`src/rtl/power_sequencer.sv`:
```
`default_nettype none
// ============================================================================
//  Module   : power_sequencer
//  Purpose  : Power-up/power-down sequencer for the bubble-memory emulator.
//             Synchronises power_good and holds READY low for a settle time.
//             It then captures the boot image number from the DIP switches
//             and releases the bubble interface. On a power drop it returns
//             to not-ready and re-runs the full sequence on repower.
//  Revision : 1.0  initial release
// ============================================================================
module power_sequencer #(
  parameter int SYNC_STAGES      = 3,
  parameter int NOT_READY_CYCLES = 1024,
  parameter int LATCH_CYCLES     = 1024,
  parameter int IMAGE_BITS       = 3,
  parameter bit LATCH_ONCE       = 1'b0,
  parameter int FAIL_CNT_BITS    = 8
) (
  input  logic                     master_clock,
  input  logic                     reset_n,
  input  logic                     power_good,
  input  logic [IMAGE_BITS-1:0]    image_dip_switch,
  output logic                     temperature_low,
  output logic                     bubble_module_enable,
  output logic [IMAGE_BITS-1:0]    image_number,
  output logic                     image_valid,
  output logic [FAIL_CNT_BITS-1:0] power_fail_count,
  output logic [1:0]               seq_state
);

  // One counter serves both timed phases, so it is sized for the longer one.
  localparam int MAX_CYCLES = (NOT_READY_CYCLES > LATCH_CYCLES) ? NOT_READY_CYCLES : LATCH_CYCLES;
  localparam int CNT_W      = (MAX_CYCLES > 1) ? $clog2(MAX_CYCLES) : 1;

  localparam logic [CNT_W-1:0]         WAIT_LAST  = CNT_W'(NOT_READY_CYCLES - 1);
  localparam logic [CNT_W-1:0]         LATCH_LAST = CNT_W'(LATCH_CYCLES - 1);
  localparam logic [CNT_W-1:0]         CNT_ONE    = CNT_W'(1);
  localparam logic [FAIL_CNT_BITS-1:0] FAIL_ONE   = FAIL_CNT_BITS'(1);
  localparam logic [FAIL_CNT_BITS-1:0] FAIL_MAX   = {FAIL_CNT_BITS{1'b1}};

  typedef enum logic [1:0] {
    ST_OFF   = 2'd0,
    ST_WAIT  = 2'd1,
    ST_LATCH = 2'd2,
    ST_RUN   = 2'd3
  } state_t;

  // Registered state
  logic [SYNC_STAGES-1:0]   pg_sync_q,  pg_sync_d;
  logic [IMAGE_BITS-1:0]    dip_meta_q, dip_meta_d;
  logic [IMAGE_BITS-1:0]    dip_s_q,    dip_s_d;
  state_t                   state_q,    state_d;
  logic [CNT_W-1:0]         cnt_q,      cnt_d;
  logic [IMAGE_BITS-1:0]    image_q,    image_d;
  logic                     valid_q,    valid_d;
  logic [FAIL_CNT_BITS-1:0] fail_q,     fail_d;
  logic                     ready_q,    ready_d;
  logic                     enable_n_q, enable_n_d;

  logic power_ok;
  logic capture_en;

  assign power_ok = pg_sync_q[SYNC_STAGES-1];

  // In capture-once mode the first successful capture is kept until reset.
  assign capture_en = !LATCH_ONCE || !valid_q;

  // Next-state logic for the synchronisers, sequencer and its registered outputs.
  always_comb begin
    pg_sync_d  = {pg_sync_q[SYNC_STAGES-2:0], power_good};
    dip_meta_d = image_dip_switch;
    dip_s_d    = dip_meta_q;

    state_d = state_q;
    cnt_d   = cnt_q;
    image_d = image_q;
    valid_d = valid_q;
    fail_d  = fail_q;

    case (state_q)
      ST_OFF: begin
        if (power_ok) begin
          state_d = ST_WAIT;
          cnt_d   = '0;
        end
      end
      ST_WAIT: begin
        if (!power_ok) begin
          state_d = ST_OFF;
        end else if (cnt_q == WAIT_LAST) begin
          state_d = ST_LATCH;
          cnt_d   = '0;
        end else begin
          cnt_d = cnt_q + CNT_ONE;
        end
      end
      ST_LATCH: begin
        if (!power_ok) begin
          state_d = ST_OFF;
        end else if (cnt_q == LATCH_LAST) begin
          state_d = ST_RUN;
          // Switches are active-low, so the image number is the inverse.
          if (capture_en) begin
            image_d = ~dip_s_q;
            valid_d = 1'b1;
          end
        end else begin
          cnt_d = cnt_q + CNT_ONE;
        end
      end
      ST_RUN: begin
        if (!power_ok) begin
          state_d = ST_OFF;
          if (fail_q != FAIL_MAX) begin
            fail_d = fail_q + FAIL_ONE;
          end
        end
      end
      default: begin
        state_d = ST_OFF;
      end
    endcase

    // Capture-every-boot mode forgets the image whenever power is lost.
    if (!LATCH_ONCE && (state_d == ST_OFF) && (state_q != ST_OFF)) begin
      valid_d = 1'b0;
    end

    // Host handshakes follow the next state so they change on the same edge.
    ready_d    = (state_d == ST_RUN);
    enable_n_d = (state_d != ST_RUN);
  end

  // All flops, cleared asynchronously to the safe not-ready condition.
  always_ff @(posedge master_clock or negedge reset_n) begin
    if (!reset_n) begin
      pg_sync_q  <= '0;
      dip_meta_q <= '0;
      dip_s_q    <= '0;
      state_q    <= ST_OFF;
      cnt_q      <= '0;
      image_q    <= '0;
      valid_q    <= 1'b0;
      fail_q     <= '0;
      ready_q    <= 1'b0;
      enable_n_q <= 1'b1;
    end else begin
      pg_sync_q  <= pg_sync_d;
      dip_meta_q <= dip_meta_d;
      dip_s_q    <= dip_s_d;
      state_q    <= state_d;
      cnt_q      <= cnt_d;
      image_q    <= image_d;
      valid_q    <= valid_d;
      fail_q     <= fail_d;
      ready_q    <= ready_d;
      enable_n_q <= enable_n_d;
    end
  end

  assign temperature_low      = ready_q;
  assign bubble_module_enable = enable_n_q;
  assign image_number         = image_q;
  assign image_valid          = valid_q;
  assign power_fail_count     = fail_q;
  assign seq_state            = state_q;

endmodule
`default_nettype wire

```
`config.mk`:
```
export PLATFORM = ihp-sg13g2
export DESIGN_NAME = power_sequencer
export DESIGN_NICKNAME = d
export VERILOG_FILES = /design/src/rtl/power_sequencer.sv
export SDC_FILE = /design/constraint.sdc
export NUM_CORES = 1
export LEC_CHECK = 0
export BUFFER_PORTS_ARGS = -buffer_cell sg13g2_buf_1
export CAP_MARGIN = 25
export CORE_UTILIZATION = 56
export DETAILED_ROUTE_END_ITERATION = 8
export PLACE_DENSITY_LB_ADDON = 0.2
export SETUP_SLACK_MARGIN = 0.3
export SYNTH_ARGS = -nofsm -noshare
export SYNTH_HDL_FRONTEND = slang
export SYNTH_SLANG_ARGS = --single-unit
export TNS_END_PERCENT = 10
```
`constraint.sdc`:
```
create_clock -name master_clock -period 1.6 [get_ports master_clock]
set_clock_uncertainty 0.15 [all_clocks]
set_input_delay 0.24 -clock master_clock [delete_from_list [all_inputs] [get_ports master_clock]]
set_output_delay 0.24 -clock master_clock [all_outputs]
set_load 0.02 [all_outputs]
```
### After elaboration in Yosys (flattened, before gate mapping)

Index checks and enable logic that the tools add are counted.

| storage, ports and cells | value |
|---|---|
| register bits after elaboration | 35 |
| output and inout bits | 16 |
| logic and storage cells | 54 |

| operators by class | value |
|---|---|
| add/subtract/negate cells | 2 |
| equal/unequal tests | 11 |
| mux-type cells | 17 |
| bitwise logic cells | 2 |
| reduce and logical (&&, ||, !) cells | 12 |

Operators with widths:

| cell | count |
|---|---|
| two-way mux 10 bit | 5 |
| case mux 10 bit (3 select lines) | 1 |
| two-way mux 2 bit | 6 |
| adder 10 x 1 -> 10 bit (second input constant) | 1 |
| == test 10 bit (second input constant) | 1 |
| != test 2 bit (second input constant) | 5 |
| AND reduction 3 bit | 3 |
| adder 8 x 1 -> 8 bit (second input constant) | 1 |
| != test 8 bit (second input constant) | 1 |
| case mux 2 bit (4 select lines) | 1 |
| nonzero test 2 bit | 4 |
| == test 2 bit (second input constant) | 3 |
| AND reduction 5 bit | 1 |
| zero test 2 bit | 2 |
| two-way mux 1 bit | 4 |
| NOT 3 bit | 1 |
| nonzero test 3 bit | 1 |
| == test 2 x 1 -> 1 bit (second input constant) | 1 |
| logical AND 1 bit | 1 |
| NOT 1 bit | 1 |

### Longest topological paths before layout

| depth | value |
|---|---|
| depth in word-level cells | 8 |
| mapped depth | 5 |
| depth with buffers taken out | 4 |

### Least setup slack after synthesis

No wires, ideal clock.

| path | value |
|---|---|
| path kind | register to register |
| from | reg state_q[1], in the netlist seq_state[1] |
| to | reg fail_q[5], in the netlist power_fail_count[5] |
| library setup time | 0.125 ns |
| data arrival time | 0.912 ns |
| slack | 0.413 ns |
| stages on the path, launching flop included | 6 |
| path buffers | 1 |
| clock period less this slack | 1.187 ns |
| path through | dfrbpq_1 -> buf_4 -> nand3b_1 -> nor4_2 -> nand2_1 -> xnor2_1 |

| on the way | value |
|---|---|
| word-level cells in the longest chain between the ends | 2 |

Ends and longest elaborated chain:

| element | line | source |
|---|---|---|
| from (decl) | 52 | `state_t state_q, state_d;` |
| from (signal assigned) | 151 | `state_q <= state_d;` |
| == test 2 bit | 80 | `case (state_q)` |
| AND reduction 3 bit (no line) | n/a |  |
| to (signal assigned) | 155 | `fail_q <= fail_d;` |
| to (decl) | 56 | `logic [FAIL_CNT_BITS-1:0] fail_q, fail_d;` |

Every way passes these cells.
A chain may end at the register's enable or synchronous reset.

### Worst setup path in the final report

| path | value |
|---|---|
| from | reg cnt_q[0] |
| to | reg cnt_q[7] |

| on the way | value |
|---|---|
| word-level cells in the longest chain between the ends | 4 |
| elaborated cells on any way between the ends | 9 |

Ends and longest elaborated chain:

| element | line | source |
|---|---|---|
| from (decl) | 53 | `logic [CNT_W-1:0] cnt_q, cnt_d;` |
| from (signal assigned) | 152 | `cnt_q <= cnt_d;` |
| adder 10 x 1 -> 10 bit / == test 10 bit (equally long branches) | n/a |  |
| two-way mux 10 bit (on tied branches) | 100, 90 |  |
| two-way mux 10 bit (on tied branches) | 98, 88 |  |
| case mux 10 bit (3 select lines) | 80 |  |

Several ways; a longest one is shown, not always the timed one. The select of a mux whose other input is x is not followed.

==> metrics.cfg <==
[route]
vias_per_cell = 6.43
vias = 1376
wire_per_inst_um = 22.4
drtAntennaViolNets = 0
dr.pass1.iters = 5
drt_iter0_markers = 162
drc = 0
routed_wl_mm = 4.79

[cells_and_area]
drive_above_1_share = 0.0654
post-route-util = 0.699
antennaDiodeCount = 0
final_cell_mix = 37 x buf_1, 35 x dfrbpq_1, 17 x inv_1
area_growth_pct = 16.6
nFillCells = 220
layout_commonest_cell = buf_1
nets = 217
final_cells = 214

[setup_path]
startpoint_type = register
cp.arrival_ps = 1200
path_cells = nand4_1, buf_2, nor3_2, o21ai_1, a221oi_1
timing.critical_path.fanout_max = 7
cp_slowest_cell = dfrbpq_1
crit_required_ps = 1520
cpPeakStageDelay_ps = 240
cp-end-kind = register
path_class = register to register

[clock_network]
cts_tree = built
root_buffer = buf_4
htreeDepth = 3
insertion_delay_ps = 220
cts_buffer_depth = 2
cts_buffers = 9
cts.sinks = 35
path_clk_slew_ps = 40

[global_route]
grt_pass1_wl_mm = 8.01
antenna_found_initial = 0
grt_overflow = 0
grt_max_degree = 9
grt_use_total = 0.0652
grt_pass1_vias = 1363

[yosys]
synth_warnings = 1
synth_xor_area_frac = 0.00988
synth-seq-cells = 35
ys.flop_type = dfrbpq_1
syn-instance-count = 162
synth_area_um2 = 2940
syn_avg_cell_area_um2 = 18.1
synthSimpleGateAreaFrac = 0.224
synth_compound_area_frac = 0.131
ys_types = 29
synth_comb_area_leader = simple AND/OR/NAND/NOR gates
yosys-mux-area-fraction = 0.0124
ys_seq_area_frac = 0.584
synthesis.nets = 168

[power_and_ir_drop]
ir_drop_mv = 3.69
leakage_nw = 112
power_frac_seq = 0.716
p_sw_frac = 0.152
power_density_nw_per_um2 = 504
power.internal_w = 0.00146
p_switching_w = 0.000261
clkPwrFrac = 0.240
p_comb_frac = 0.044

[timing]
slew_violations = 0
hold_violations = 0
fanout_violations = 0
fin_crit_ps = 1270
relSlewSlack = 0.880
fin_crit_sh = 0.795
rsz0062_at_grt = true
tightest_slew_ps = 301
setup_viol = 0
fin_tns_setup_ps = 0
max_freq_ghz = 0.786

[placement]
dpl.cell_count = 193
place_congestion = 0.514
portBuffers = 21
dp_hpwl_mm = 3.64

[floorplan]
dieArea_um2 = 11500
chipHeight_um = 107
initial_core_util = 0.600
core_um2 = 4900
rows = 18
die_w_um = 107
ioPinCount = 22
taps = 0

[min_path]
worstHoldPathType = register to register

[outcome]
outcome = finished, final reports clean

[flow_run]
drv_cap = 0

[metal layers]
layer	wire, um	global-route usage
Metal5	0	0
Metal4	323	0.00383
Metal3	2030	0.0925
Metal2	2430	0.175
[repair_timing]
| action | CTS | global route |
|---|---|---|
| hold buffers | 4 | 0 |
| setup buffers | 0 | 3 |
| hold endpoints to repair | 4 | 0 |
| endpoints found under the setup margin | 0 | 11 |
| gates resized for setup | 0 | 1 |
[through the flow]
step                worst slack, ps  instance area [um2]  hold slack, ps  power [W]
floorplan                       413                 2940            33.6    0.00128
global placement                364                 3170            33.8    0.00131
detailed placement              325                 3170            37.3    0.00132
CTS                             312                 3390            48.3    0.00173
global route                    230                 3420            52.2    0.00178
finish                          327                 3420            46.3    0.00172
[sequential cells by signal, summed over array words and instances, names as in the netlist]
register	count
cnt_q	10
power_fail_count	8
dip_meta_q	3
dip_s_q	3
image_number	3
pg_sync_q	3
seq_state	2
bubble_module_enable	1
image_valid	1
temperature_low	1
[cell usage after synthesis (all sizes together) (4+ instances only)]
library cell / number / area [um2]
a21o: 5 / 63.5
and2: 9 / 81.6
nand2b: 4 / 36.3
dfrbpq: 35 / 1710
o21ai: 9 / 81.6
and4: 4 / 58.1
nand4: 6 / 65.3
nor2: 14 / 102
inv: 12 / 65.3
buf: 5 / 49.0
a22oi: 6 / 65.1
nand2: 10 / 72.6
nand3: 5 / 45.4
nor4: 4 / 54.4
a21oi: 16 / 145
nand3b: 4 / 50.8
[path summary, 6_finish.rpt]
kind	from	to	slack, ps	depth (start not counted)
max	cnt_q[0]	cnt_q[7]	330	5
min	dip_meta_q[1]	dip_s_q[1]	50	0
max reg2reg	cnt_q[0]	cnt_q[7]	330	5
min reg2reg	dip_meta_q[1]	dip_s_q[1]	50	0
max in group asynchronous	reset_n	temperature_low	740	3
min in group asynchronous	reset_n	power_fail_count[3]	200	1
[power by group through the flow]
stage	Clock, W	Sequential (W)	Combinational, W
after floorplan	0	0.00124	0.0000396
after global placement	0	0.00125	0.0000665
after detailed placement	0	0.00125	0.0000694
after CTS	0.000421	0.00123	0.0000756
after global routing	0.000457	0.00124	0.0000866
final	0.000413	0.00124	0.0000758
[area by class of cell]
type                    instances  area [um2]  share of cell area
multi-input cells             110        1120               0.327
flip-flops and latches         35        1710               0.501
repair buffers                 43         367               0.107
clock buffers                   9         131              0.0382
inverters                      12        65.3              0.0191
clock inverters                 5        27.2             0.00795
[critical path: cells and delay by family, from the launching register on]
kind	cells	cell delay, ps
and+or+nand+nor	2	300
DFF	1	240
buffers and inverters	1	110
AOI/OAI and AO/OA	2	340
[kinds of logic (layout without fill, tap and decap cells)]
logic type             count (synthesis)  in the layout
buffers and inverters                 17             69
AO/OA/AOI/OAI                         38             38
flip-flops                            35             35
XOR/XNOR                               2              2
AND/OR/NAND/NOR                       68             68
multiplexers                           2              2
(Power assumes the default switching activity.)
